**config.mk**
```make
export PLATFORM = ihp-sg13g2
export DESIGN_NAME = io_input_conditioner
export DESIGN_NICKNAME = d
export VERILOG_FILES = /design/src/rtl/io_pkg.sv /design/src/rtl/io_input_conditioner_debounce_channel.sv /design/src/rtl/io_input_conditioner.sv
export SDC_FILE = /design/constraint.sdc
export NUM_CORES = 1
export LEC_CHECK = 0
export ABC_CLOCK_PERIOD_IN_PS = 1500
export BUFFER_PORTS_ARGS = -buffer_cell sg13g2_buf_2
export CAP_MARGIN = 20
export CORE_MARGIN = 24
export CORE_UTILIZATION = 29
export CTS_BUF_LIST = sg13g2_buf_8
export CTS_CLUSTER_DIAMETER = 200
export DETAILED_ROUTE_END_ITERATION = 12
export PLACE_DENSITY_LB_ADDON = 0.25
export REMOVE_ABC_BUFFERS = 1
export SYNTH_ARGS = -nofsm -noshare
export SYNTH_HDL_FRONTEND = slang
export SYNTH_HIERARCHICAL = 1
export SYNTH_SLANG_ARGS = --single-unit
export TNS_END_PERCENT = 20
```
**constraint.sdc**
```tcl
create_clock -name i_clk -period 1.5 [get_ports i_clk]
set_clock_uncertainty 0.05 [all_clocks]
set_input_delay 0.45 -clock i_clk [delete_from_list [all_inputs] [get_ports i_clk]]
set_output_delay 0.45 -clock i_clk [all_outputs]
set_load 0.02 [all_outputs]
```
**src/rtl/io_pkg.sv**
```systemverilog
// io_pkg
// Shared definitions for the input conditioner slice: the per-channel
// debounce state type, default timing values and a helper that sizes the
// shared tick counter.
// No ports (package).

package io_pkg;

   // Per-channel debounce state: settled at q, or watching a difference.
   typedef enum logic {
      STABLE   = 1'b0,
      CHANGING = 1'b1
   } chan_state_e;

   // 1 ms tick at 50 MHz, ten ticks of continuous difference to accept a change.
   localparam int TICK_DIV_DEFAULT     = 50000;
   localparam int STABLE_TICKS_DEFAULT = 10;

   // Width of the tick counter for the default divider.
   localparam int TICK_CNT_W = $clog2(TICK_DIV_DEFAULT);

   // Width of a counter running 0..div-1; never narrower than one bit.
   function automatic int tick_cnt_width(input int div);
      return (div < 2) ? 1 : $clog2(div);
   endfunction

endpackage

```
**src/rtl/io_input_conditioner_debounce_channel.sv**
```systemverilog
// debounce_channel
// One conditioned input bit: 2-FF synchroniser, two-state debounce FSM
// driven by the shared tick, and a registered rise pulse.
// Ports:
//   clk    system clock
//   rst_n  asynchronous active-low reset
//   raw    raw level, already active-high, asynchronous to clk
//   tick   one-cycle strobe from the shared tick generator
//   q      debounced level (registered)
//   rise   one-cycle pulse in the cycle after q goes 0->1

module debounce_channel
   import io_pkg::*;
#(
   parameter int STABLE_TICKS = STABLE_TICKS_DEFAULT
) (
   input  logic clk,
   input  logic rst_n,
   input  logic raw,
   input  logic tick,
   output logic q,
   output logic rise
);

   localparam logic [3:0] CNT_LAST = 4'(STABLE_TICKS - 1);

   logic        sync_meta;
   logic        sync;
   chan_state_e state;
   chan_state_e state_next;
   logic        q_next;
   logic [3:0]  cnt;
   logic [3:0]  cnt_next;
   logic        q_dly;

   // Two-flop synchroniser bringing the raw level into the clock domain.
   always_ff @(posedge clk or negedge rst_n) begin
      if (!rst_n) begin
         sync_meta <= 1'b0;
         sync      <= 1'b0;
      end else begin
         sync_meta <= raw;
         sync      <= sync_meta;
      end
   end

   // Debounce state, accepted level and tick count.
   always_ff @(posedge clk or negedge rst_n) begin
      if (!rst_n) begin
         state <= STABLE;
         q     <= 1'b0;
         cnt   <= 4'd0;
      end else begin
         state <= state_next;
         q     <= q_next;
         cnt   <= cnt_next;
      end
   end

   // Next-state logic. The tick that coincides with entering CHANGING is
   // deliberately ignored, so q only flips after STABLE_TICKS whole ticks
   // of uninterrupted difference.
   always_comb begin
      state_next = state;
      q_next     = q;
      cnt_next   = cnt;
      case (state)
         STABLE: begin
            if (sync != q) begin
               state_next = CHANGING;
               cnt_next   = 4'd0;
            end
         end
         CHANGING: begin
            if (sync == q) begin
               state_next = STABLE;
               cnt_next   = 4'd0;
            end else if (tick) begin
               if (cnt == CNT_LAST) begin
                  q_next     = ~q;
                  state_next = STABLE;
                  cnt_next   = 4'd0;
               end else begin
                  cnt_next = cnt + 4'd1;
               end
            end
         end
         default: begin
            state_next = STABLE;
            cnt_next   = 4'd0;
         end
      endcase
   end

   // Rise pulse: registered so it appears the cycle after q goes high.
   always_ff @(posedge clk or negedge rst_n) begin
      if (!rst_n) begin
         q_dly <= 1'b0;
         rise  <= 1'b0;
      end else begin
         q_dly <= q;
         rise  <= q & ~q_dly;
      end
   end

endmodule

```
**src/rtl/io_input_conditioner.sv**
```systemverilog
// io_input_conditioner
// Synchronises and debounces the board switches and push-buttons and presents
// them as clean 32-bit words to the load/store unit's input-peripheral region,
// plus one-cycle press pulses for event logic.
// Ports:
//   i_clk        system clock
//   i_rst_n      asynchronous active-low reset
//   i_sw_raw     raw switch levels (SW_W bits, asynchronous)
//   i_btn_raw    raw button levels (BTN_W bits, asynchronous, see BTN_ACTIVE_LOW)
//   o_io_sw      debounced switches, zero-extended to 32 bits
//   o_io_btn     debounced buttons in [BTN_W-1:0], 1 = pressed, rest zero
//   o_btn_pulse  one-cycle pulse per button press

module io_input_conditioner
   import io_pkg::*;
#(
   parameter int SW_W           = 18,
   parameter int BTN_W          = 4,
   parameter bit BTN_ACTIVE_LOW = 1'b1,
   parameter int TICK_DIV       = TICK_DIV_DEFAULT,
   parameter int STABLE_TICKS   = STABLE_TICKS_DEFAULT
) (
   input  logic             i_clk,
   input  logic             i_rst_n,
   input  logic [SW_W-1:0]  i_sw_raw,
   input  logic [BTN_W-1:0] i_btn_raw,
   output logic [31:0]      o_io_sw,
   output logic [31:0]      o_io_btn,
   output logic [BTN_W-1:0] o_btn_pulse
);

   localparam int TICK_W = tick_cnt_width(TICK_DIV);

   logic [TICK_W-1:0] tick_cnt;
   logic              tick;
   logic [BTN_W-1:0]  btn_level;
   logic [SW_W-1:0]   sw_q;
   logic [SW_W-1:0]   sw_rise_unused;
   logic [BTN_W-1:0]  btn_q;

   // Shared tick generator: counts 0..TICK_DIV-1 and strobes on the last value.
   always_ff @(posedge i_clk or negedge i_rst_n) begin
      if (!i_rst_n) begin
         tick_cnt <= '0;
      end else if (tick) begin
         tick_cnt <= '0;
      end else begin
         tick_cnt <= tick_cnt + 1'b1;
      end
   end

   assign tick = (tick_cnt == TICK_W'(TICK_DIV - 1));

   // Buttons are made active-high before synchronisation.
   assign btn_level = BTN_ACTIVE_LOW ? ~i_btn_raw : i_btn_raw;

   for (genvar i = 0; i < SW_W; i++) begin : g_sw
      debounce_channel #(
         .STABLE_TICKS(STABLE_TICKS)
      ) u_chan (
         .clk  (i_clk),
         .rst_n(i_rst_n),
         .raw  (i_sw_raw[i]),
         .tick (tick),
         .q    (sw_q[i]),
         .rise (sw_rise_unused[i])
      );
   end

   for (genvar i = 0; i < BTN_W; i++) begin : g_btn
      debounce_channel #(
         .STABLE_TICKS(STABLE_TICKS)
      ) u_chan (
         .clk  (i_clk),
         .rst_n(i_rst_n),
         .raw  (btn_level[i]),
         .tick (tick),
         .q    (btn_q[i]),
         .rise (o_btn_pulse[i])
      );
   end

   // Zero-extend the debounced levels onto the 32-bit LSU words.
   always_comb begin
      o_io_sw               = '0;
      o_io_sw[SW_W-1:0]     = sw_q;
      o_io_btn              = '0;
      o_io_btn[BTN_W-1:0]   = btn_q;
   end

endmodule

```
-- After elaboration in Yosys (flattened, before gate mapping)
Index checks and enable logic that the tools add are counted.
- bits in registers: 200
- input port bits: 24
- output and inout bits: 68
- logic and storage cells: 593
- $add $sub $neg: 23
- equal/unequal tests: 111
- mux-type cells: 221
- bitwise operators: 75
- reduce and logical (&&, ||, !) cells: 44
- operators by type and width (cell ; number):
    4-bit 2-to-1 mux ; 88
    4-bit one-hot mux with 2 select lines ; 22
    4-bit by 1-bit adder with 4-bit output, second input constant ; 22
    4-bit == test, second input constant ; 22
    1-bit 2-to-1 mux ; 88
    4-bit AND reduction ; 22
    1-bit inverter ; 70
    3-bit by 2-bit inequality test with 1-bit output, second input constant ; 19
    2-bit by 1-bit inequality test with 1-bit output, second input constant ; 22
    1-bit one-hot mux with 2 select lines ; 22
    2-bit AND reduction ; 22
    1-bit == test ; 22
    1-bit inequality test ; 22
    16-bit by 1-bit adder with 16-bit output, second input constant ; 1
    16-bit == test, second input constant ; 1
    16-bit 2-to-1 mux ; 1
    3-bit inequality test, second input constant ; 3
    1-bit AND ; 4
    4-bit inverter ; 1

-- Depth between registers and ports, before layout
Gate-level depths: netlist of the first run.
- depth in word-level cells: 5
- mapped depth: 9
- depth with buffers taken out: 7

-- By module
The synthesis of the first run kept the hierarchy.
- by module, submodules not included (module ; instances ; cells an instance ; area each (µm²) ; sequential area each (µm²)):
    debounce_channel ; 22 ; 41 ; 792.9 ; 489.9
    io_input_conditioner ; 1 ; 117 ; 1734.5 ; 783.8

-- Worst setup path after synthesis of the first run
OpenSTA, ideal clock, no wires.
- path kind: reg-to-reg
- start: reg tick_cnt[1]
- end: reg g_btn[0].u_chan.q
- library setup time: 123 ps
- arrival time: 1406 ps
- required time: 1327 ps
- slack: -80 ps
- cell stages (with the launch flop): 9
- path buffers: 2
- clock period less this slack: 1580 ps
- cells stage by stage: dfrbpq_1 > nand4_1 > buf_4 > nor4_2 > and2_1 > buf_8 > nand2_2 > nor4_1 > mux2_2
- word-level cells in the longest chain between the ends: 2
- RTL lines (item ; RTL line ; RTL):
    from (decl) ; io_input_conditioner.sv:34 ; logic [TICK_W-1:0] tick_cnt;
    from (signal assigned) ; io_input_conditioner.sv:48 ; tick_cnt <= tick_cnt + 1'b1;
    16-bit == test ; io_input_conditioner.sv:52 ; assign tick = (tick_cnt == TICK_W'(TICK_DIV - 1));
    named net tick ; io_input_conditioner.sv:35 ; logic tick;
    4-bit AND reduction (no source line) ; n/a ;
    to (signal assigned) ; io_input_conditioner_debounce_channel.sv:55 ; q <= q_next;
    to (decl) ; io_input_conditioner_debounce_channel.sv:21 ; output logic q,
The timed path passes the listed nets, and every way through them passes these cells.
A chain may end at the register's enable or synchronous reset.

-- Worst setup path in the final report of the first run
- start: reg tick_cnt[3]
- end: reg g_sw[2].u_chan.q
- word-level cells in the longest chain between the ends: 2
- RTL lines (item ; RTL line):
    16-bit == test ; io_input_conditioner.sv:52
    4-bit AND reduction (no source line) ; n/a
    to (signal assigned) ; io_input_conditioner_debounce_channel.sv:55
    to (decl) ; io_input_conditioner_debounce_channel.sv:21
Every way passes these cells.

==> impl_metrics.yaml, run 1 <==
worst_setup_path:
  crit_path_frequent_cell: "buf_8"
  crit_family: "simple AND/OR/NAND/NOR gates"
  cp_slowest_stage_delay_ns: 0.18
  path_cells: "nand4_1, nor4_2, and2_2, buf_8, buf_8, nand2_2, nor4_1, buf_2, mux2_2"
  path_max_fanout: 7
  critical_path_arrival_ns: 1.65
  critical-path-slowest-cell: "dfrbpq_1"
  worstPathRequired_ns: 1.64
  crit_type: "reg2reg"
  critPathBufInv: 3
  start_kind: "register"
  crit_path_end_kind: "register"
floorplan:
  dieHeight_um: 292
  pin_count: 92
  core_um2: 58100
  rows: 63
  dieWidth_um: 292
  initial_utilization_pct: 29.7
  die_area_um2: 85200
  tapCellCount: 0
clock_tree:
  cts_made_buffers: 49
  htree_levels: 5
  cts_hold_buf: 0
  cts_tree: "done"
  clock_sinks: 200
  clock_path_buffers: 3
  clkLatencyLatePin_ns: 0.30
  cts-root-buf: "buf_8"
  path_clk_slew_ns: 0.03
yosys:
  yosysWarnings: 25
  synth_area_um2: 17300
  syn_inst: 965
  syn_area_per_cell_um2: 17.9
global_route:
  grt_pass1_wl_um: 43200
  grt_util_all_layers_pct: 4.14
  grt_pass1_vias: 7173
  grt_start_max_net_pins: 17
  grt_antenna_before_repair: 0
  overflow: 0
detailed_routing:
  dr_total_vias: 6977
  wirelength_um: 27100
  drt-wirelength-per-cell_um: 22.4
  drt_iter0_drc: 261
  viasPerCell: 5.79
  ant_nets: 0
  drc: 0
  dr.pass1.iters: 5
placement:
  port_buffers: 49
  place_congestion: 0.516
  placed_area_um2: 18900
  dpl.cell_count: 1133
  dp_hpwl_um: 19000
layout:
  stdcell_count: 1206
  antennaDiodeCount: 0
  fin_nets: 1224
  stdcell_area_um2: 20900
  drive_gt1_share_pct: 23.7
  syn_to_final_growth_pct: 21.2
timing:
  max-slew-margin-rel_pct: 88.7
  fin_ws_ns: -0.0160
  final_max_slew_viol_count: 0
  drv_fanout: 1
  tightest_slew_ns: 0.284
  fin_crit_ns: 1.52
  rsz0062_at_grt: "true"
  max_freq_mhz: 660
  hold_viol: 0
  period_share_pct: 101
  finalSetupViolations: 4
power:
  finalPower_uw: 11500
  leakage_uw: 2.44
  peakVddDrop_v: 0.0112
  pwr_density_cell_nw_per_um2: 548
job:
  maxCapViolations: 0
run_status:
  violations: "fanout limit, setup timing"
  status: "complete, but fails checks"
worst_hold_path:
  hp-class: "reg2reg"
timing repair:
item	in CTS	in global routing
pin swaps	6	77
gates resized for setup	25	68
setup endpoints to repair	80	107
setup buffers	12	7
cloned	0	0
cells in the final DEF (no fill, tap or decap), drive strengths merged, types with 36 or more instances in the layout:
cell / n
tielo: 42
nand3: 70
inv: 36
buf: 236
xor2: 70
nand2: 138
o21ai: 110
nand2b: 45
dfrbpq: 200
nor2b: 71
state kept, by name, summed over array words and instances, names as in the netlist, 16 cells and up:
name	cells
g_sw.u_chan/cnt	72
g_sw.u_chan/q	18
g_sw.u_chan/state	18
g_sw.u_chan/sync	18
g_sw.u_chan/sync_meta	18
g_btn.u_chan/cnt	16
tick_cnt	16
layout make-up:
class	instances	area, um2
fill	3656	37200
sequential	200	9800
clock inverter	8	43.5
timing repair buffer	187	2160
multi-input combinational	692	7300
clock buffer	49	1160
tie	42	305
inverter	28	152
worst register-to-register path: stages, from the launching register on:
cell      delay, ns
dfrbpq_1       0.18
nand4_1        0.17
nor4_2         0.16
and2_2         0.17
buf_8          0.11
buf_8          0.09
nand2_2        0.06
nor4_1         0.13
buf_2          0.12
mux2_2         0.17
report_power, final:
| part | switching [uW] | internal, uW | total [uW] |
|---|---|---|---|
| clock network | 1490 | 2410 | 3900 |
| logic | 199 | 94.2 | 294 |
| registers | 39.7 | 7230 | 7270 |
per-stage QoR:
| step | setup TNS, ns | hold slack [ns] | setup WS [ns] | utilization, % |
|---|---|---|---|---|
| floorplan | -127.37 | 0.134 | -1.11 | - |
| finish | -0.0392 | 0.137 | -0.0160 | 36.0 |
| global placement | -3.79 | 0.134 | -0.125 | 32.6 |
| detailed placement | -4.62 | 0.134 | -0.149 | 32.6 |
| CTS | -0.0177 | 0.139 | -0.0156 | 35.2 |
| global route | -6.90 | 0.118 | -0.143 | 36.0 |
layer usage:
layer	wire [um]	GRT usage, %	vias to the layer above	share of wire (%)
Metal5	12	0	-	0.044
Metal4	132	0	4	0.49
Metal3	11800	6.86	58	44
Metal2	15100	10.0	3058	56
Metal1	-	-	3857	-
worst paths after layout:
| path | slack, ns | cells after the start | end | start |
|---|---|---|---|---|
| worst max register to register | -0.02 | 9 | g_sw[2].u_chan/q | tick_cnt[3] |
| worst min-delay path | 0.14 | 0 | g_btn[3].u_chan/sync | g_btn[3].u_chan/sync_meta |
| worst max-delay path | -0.02 | 9 | g_sw[2].u_chan/q | tick_cnt[3] |
| worst min register to register | 0.14 | 0 | g_btn[3].u_chan/sync | g_btn[3].u_chan/sync_meta |
| min in group asynchronous | 0.39 | 1 | g_sw[0].u_chan/sync_meta | i_rst_n |
| max in group asynchronous | 0.61 | 3 | g_btn[1].u_chan/sync | i_rst_n |
Power figures use the tool's default switching activity.
==> run 2: changes to the inputs <==
Settings changed: PLACE_DENSITY set to 0.44, PLACE_DENSITY_LB_ADDON 0.25 to not set, TNS_END_PERCENT 20 to not set.
==> impl_metrics.yaml, run 2 (same netlist as run 1, synthesis figures left out) <==
placement:
  place_congestion: 0.508
  dp_hpwl_um: 19600
  dpl_worst_slack_ns: -0.0735
  port_buffers: 49
  dpl.cell_count: 1133
timing:
  finalSetupViolations: 4
  drv_fanout: 1
  whs_ns: 0.138
  period_share_pct: 102
  rsz0062_at_grt: "true"
  final_max_slew_viol_count: 0
  max_freq_mhz: 651
  tightest_slew_ns: 0.278
  hold_viol: 0
  fin_ws_ns: -0.0352
  fin_crit_ns: 1.54
  max-slew-margin-rel_pct: 88.9
worst_setup_path:
  crit_type: "reg2reg"
  critical_path_arrival_ns: 1.67
  start_kind: "register"
  worstPathRequired_ns: 1.64
  crit_path_end_kind: "register"
  path_max_fanout: 8
detailed_routing:
  dr.pass1.iters: 4
  viasPerCell: 5.76
  wirelength_um: 27900
  drt_iter0_drc: 230
  drc: 0
  drt-wirelength-per-cell_um: 23.0
  dr_total_vias: 6978
  ant_nets: 0
global_route:
  grt_pass1_wl_um: 44300
  overflow: 0
  grt_antenna_before_repair: 0
  grt_pass1_vias: 7298
  grt_start_max_net_pins: 17
  grt_util_all_layers_pct: 4.27
run_status:
  status: "complete, but fails checks"
  violations: "fanout limit, setup timing"
power:
  peakVddDrop_v: 0.00726
  pwr_density_cell_nw_per_um2: 548
  clkPwrFrac_pct: 34.2
  p_seq_share_pct: 63.4
  leakage_uw: 2.44
  p_int_uw: 9720
  swShare_pct: 15.3
  switching_power_uw: 1750
  p_comb_share_pct: 2.5
layout:
  final_cell_mix: "dfrbpq_1, o21ai_1, nand2_1"
  stdcell_count: 1212
  largest_register_ffs: 72
  syn_to_final_growth_pct: 21.4
  drive_gt1_share_pct: 23.5
  fin_nets: 1230
  largest_register: "g_sw.u_chan/cnt"
  antennaDiodeCount: 0
  final_common_cell: "dfrbpq_1"
job:
  maxCapViolations: 0
floorplan:
  initial_utilization_pct: 29.7
  rows: 63
  core_um2: 58100
  die_area_um2: 85200
  dieWidth_um: 292
  tapCellCount: 0
  dieHeight_um: 292
  pin_count: 92
clock_tree:
  clock_sinks: 200
  cts_tree: "done"
  htree_levels: 5
  cts_made_buffers: 49
  path_clk_slew_ns: 0.03
  clock_path_buffers: 3
  clkLatencyLatePin_ns: 0.31
  cts-root-buf: "buf_8"
worst_hold_path:
  hp-class: "reg2reg"
[run 2: metrics by stage]
| stage | utilization, % | area, um2 | setup TNS, ns | total power (uW) |
|---|---|---|---|---|
| 5_1_grt | 36.1 | 20900 | -5.80 | 11900 |
| 2_1_floorplan | - | 17200 | -127.37 | 7450 |
| 6_report | 36.1 | 20900 | -0.0461 | 11500 |
| 3_3_place_gp | 32.4 | 18800 | -0.439 | 7610 |
| 4_1_cts | 34.8 | 20200 | -0.000231 | 11600 |
| 3_5_place_dp | 32.4 | 18800 | -1.27 | 7610 |
[run 2: final cells by class]
cell class,count,area (um2)
fillers,3674,37100
flip-flops and latches,200,9800
multi-input cells,692,7310
repair buffers,193,2170
clock buffers,49,1160
tie cells,42,305
inverters,28,152
clock inverters,8,43.5
[run 2: metal layers]
| metal | global-route usage (%) | routed length [um] | up-vias |
|---|---|---|---|
| Metal2 | 9.97 | 15000 | 3085 |
| Metal5 | 0 | 0 | - |
| Metal1 | - | - | 3859 |
| Metal4 | 0 | 168 | 0 |
| Metal3 | 7.35 | 12700 | 34 |
[run 2: final timing paths]
kind | depth (start not counted) | endpoint | slack, ns | start
max | 9 | g_sw[9].u_chan/q | -0.04 | tick_cnt[3]
min | 0 | g_sw[11].u_chan/sync | 0.14 | g_sw[11].u_chan/sync_meta
max reg2reg | 9 | g_sw[9].u_chan/q | -0.04 | tick_cnt[3]
min reg2reg | 0 | g_sw[11].u_chan/sync | 0.14 | g_sw[11].u_chan/sync_meta
max in group asynchronous | 4 | g_sw[11].u_chan/sync_meta | 0.65 | i_rst_n
min in group asynchronous | 2 | g_btn[1].u_chan/cnt[1] | 0.37 | i_rst_n
[run 2: power groups by stage]
| stage | clock network [uW] | logic [uW] | registers (uW) |
|---|---|---|---|
| 2_1_floorplan | 0 | 123 | 7330 |
| 6_report | 3920 | 282 | 7270 |
| 5_1_grt | 4260 | 317 | 7270 |
| 4_1_cts | 4050 | 280 | 7270 |
| 3_5_place_dp | 0 | 276 | 7330 |
| 3_3_place_gp | 0 | 281 | 7330 |
[run 2: worst max-delay path: stages (launching register included)]
cell and delay [ns]:
dfrbpq_2 0.18, nand4_1 0.17, nor4_2 0.16, and2_2 0.18, buf_8 0.11, buf_8 0.09, nand2_2 0.08, nor4_2 0.12
buf_2 0.11, mux2_2 0.17
[run 2: timing repair]
item                                    4_1_cts  5_1_grt
setup buffers                                 7       15
hold buffers                                  0        0
pin swaps                                     3       83
gates resized for setup                      23       78
endpoints found under the setup margin       67       85
==> run 3: changes to the inputs <==
Settings changed: REMOVE_ABC_BUFFERS 1 to not set, SYNTH_HIERARCHICAL 1 to not set.
==> impl_metrics.yaml, run 3 <==
run_status:
  status: "complete, but fails checks"
  violations: "fanout limit"
floorplan:
  die_area_um2: 91200
  pin_count: 92
  rows: 66
  core_um2: 63300
  dieHeight_um: 302
  dieWidth_um: 302
  initial_utilization_pct: 29.5
  tapCellCount: 0
yosys:
  ys_types: 32
  syn_inst: 1077
  synthXorXnorAreaFrac_pct: 7.60
  synth_comb_area_leader: "simple AND/OR/NAND/NOR gates"
  ys_ff_latch: 200
  syn_area_per_cell_um2: 17.4
  synth_compound_area_share_pct: 7.91
  synth_area_leaders: "dfrbpq_1, buf_1, and4_1"
  yosysMostFrequentCell: "dfrbpq_1"
  synth_top_area_share_pct: 52.4
  yosysSeqAreaShare_pct: 52.4
  yosys_most_used_dff: "dfrbpq_1"
  synth-simple-area-share_pct: 22.5
  yosysWarnings: 1
  synth_area_leader_cell: "dfrbpq_1"
  synth_area_um2: 18700
  ys_top_cells_by_count: "dfrbpq_1, buf_1, nor2_1, o21ai_1, and4_1"
  yosys-mux-area-fraction_pct: 2.33
timing:
  hold_viol: 0
  fin_tns_setup_ns: 0
  fin_crit_ns: 1.41
  drv_fanout: 1
  whs_ns: 0.138
  final_max_slew_viol_count: 0
  max_freq_mhz: 710
  finalSetupViolations: 0
  rsz0062_at_grt: "true"
  period_share_pct: 93.9
  tightest_slew_ns: 0.249
  max-slew-margin-rel_pct: 90.1
layout:
  stdcell_count: 1199
  multi_input_area_um2: 7570
  largest_register: "g_sw.u_chan.cnt"
  final_cell_mix: "dfrbpq_1, nor2_1, o21ai_1"
  post-route-util_pct: 32.7
  antennaDiodeCount: 0
  num-fill-cells: 4104
  final_common_cell: "dfrbpq_1"
  syn_to_final_growth_pct: 10.6
  drive_gt1_share_pct: 13.9
  fin_nets: 1217
  stdcell_area_um2: 20700
  ff_latch_area_um2: 9800
  largest_register_ffs: 72
detailed_routing:
  wirelength_um: 31200
  drt-wirelength-per-cell_um: 26.0
  dr_total_vias: 7440
  ant_nets: 0
  dr.pass1.iters: 4
  drc: 0
  viasPerCell: 6.21
  drt_iter0_drc: 307
clock_tree:
  clock_path_buffers: 3
  htree_levels: 5
  clkLatencyLatePin_ns: 0.31
  cts-root-buf: "buf_8"
  cts_tree: "done"
  cts_made_buffers: 49
  cts_hold_buf: 0
  clock_sinks: 200
  path_clk_slew_ns: 0.03
worst_setup_path:
  critical_path_arrival_ns: 1.53
  crit_type: "reg2reg"
  path_max_fanout: 8
  start_kind: "register"
  worstPathRequired_ns: 1.62
  crit_path_end_kind: "register"
worst_hold_path:
  hp-class: "reg2reg"
global_route:
  grt_pass1_wl_um: 49800
  grt_pass1_vias: 7763
  overflow: 0
  grt_antenna_before_repair: 0
  grt_util_all_layers_pct: 4.57
  grt_start_max_net_pins: 17
placement:
  port_buffers: 49
  place_congestion: 0.472
  dpl.cell_count: 1140
  dp_hpwl_um: 22700
  placed_area_um2: 19400
power:
  peakVddDrop_v: 0.00618
  leakage_uw: 2.76
  pwr_density_cell_nw_per_um2: 555
job:
  maxCapViolations: 0
## run 3: cell types whose count changed in the layout (fill, tap and decap cells not counted), moves of 24 or more
cell and change:
nor2_1 +71, nand3b_1 +42, nand2_2 -41, xnor2_1 +47, a22oi_1 +38, nand2_1 -42, nand3_1 -39, xor2_1 -29
and4_1 +59, nand2b_1 -26, mux2_1 +24, nor2b_1 -28
## run 3: worst paths after layout
| kind | start | to | slack [ns] | depth (start not counted) |
|---|---|---|---|---|
| setup / recovery | tick_cnt[0] | g_sw[11].u_chan.cnt[2] | 0.09 | 8 |
| hold / removal | g_btn[2].u_chan.sync_meta | g_btn[2].u_chan.sync | 0.14 | 0 |
| setup reg to reg | tick_cnt[0] | g_sw[11].u_chan.cnt[2] | 0.09 | 8 |
| hold reg to reg | g_btn[2].u_chan.sync_meta | g_btn[2].u_chan.sync | 0.14 | 0 |
| max in group asynchronous | i_rst_n | g_sw[3].u_chan.state | 0.48 | 5 |
| min in group asynchronous | i_rst_n | g_sw[17].u_chan.cnt[2] | 0.41 | 2 |
## run 3: stage by stage
step	setup WS [ns]	power [uW]
2_1_floorplan	0.0868	7490
3_3_place_gp	0.0141	7630
3_5_place_dp	-0.0104	7630
4_1_cts	0.0424	11600
5_1_grt	-0.00280	11900
6_report	0.0918	11500
## run 3: power by group
group          switching, uW  internal [uW]  total (uW)
Sequential              40.0           7230        7270
Combinational            195            103         298
Clock                   1490           2410        3910
## run 3: final cells by class
type	instances	share of cell area, %
inverters	38	1.00
multi-input cells	698	36.6
tie cells	42	1.47
clock inverters	8	0.210
clock buffers	49	5.59
repair buffers	164	7.81
flip-flops and latches	200	47.3
## run 3: worst max-delay path: stages, from the launching register on
cell	delay, ns
dfrbpq_1	0.19
nand3_1	0.15
nor4_2	0.18
buf_2	0.12
buf_2	0.10
buf_4	0.12
nand4_1	0.13
xnor2_1	0.13
o21ai_1	0.11
## run 3: metal layers
layer   vias up  routed length, um  track usage, %
Metal1     4018                  -               -
Metal2     3365              16700            10.7
Metal3       57              14300            7.80
Metal4        0                176               0
Metal5        -                  0               0
## run 3: what timing repair did
item	4_1_cts	5_1_grt
resized for setup	1	25
pin swaps	0	4
endpoints found under the setup margin	2	73
setup buffers	0	2
## run 3: cells by family after synthesis
| group | after synthesis |
|---|---|
| flops | 200 |
| xor+xnor | 98 |
| other cells | 1 |
| mux | 24 |
| buf+inv | 178 |
| simple gates | 421 |
| compound gates | 155 |
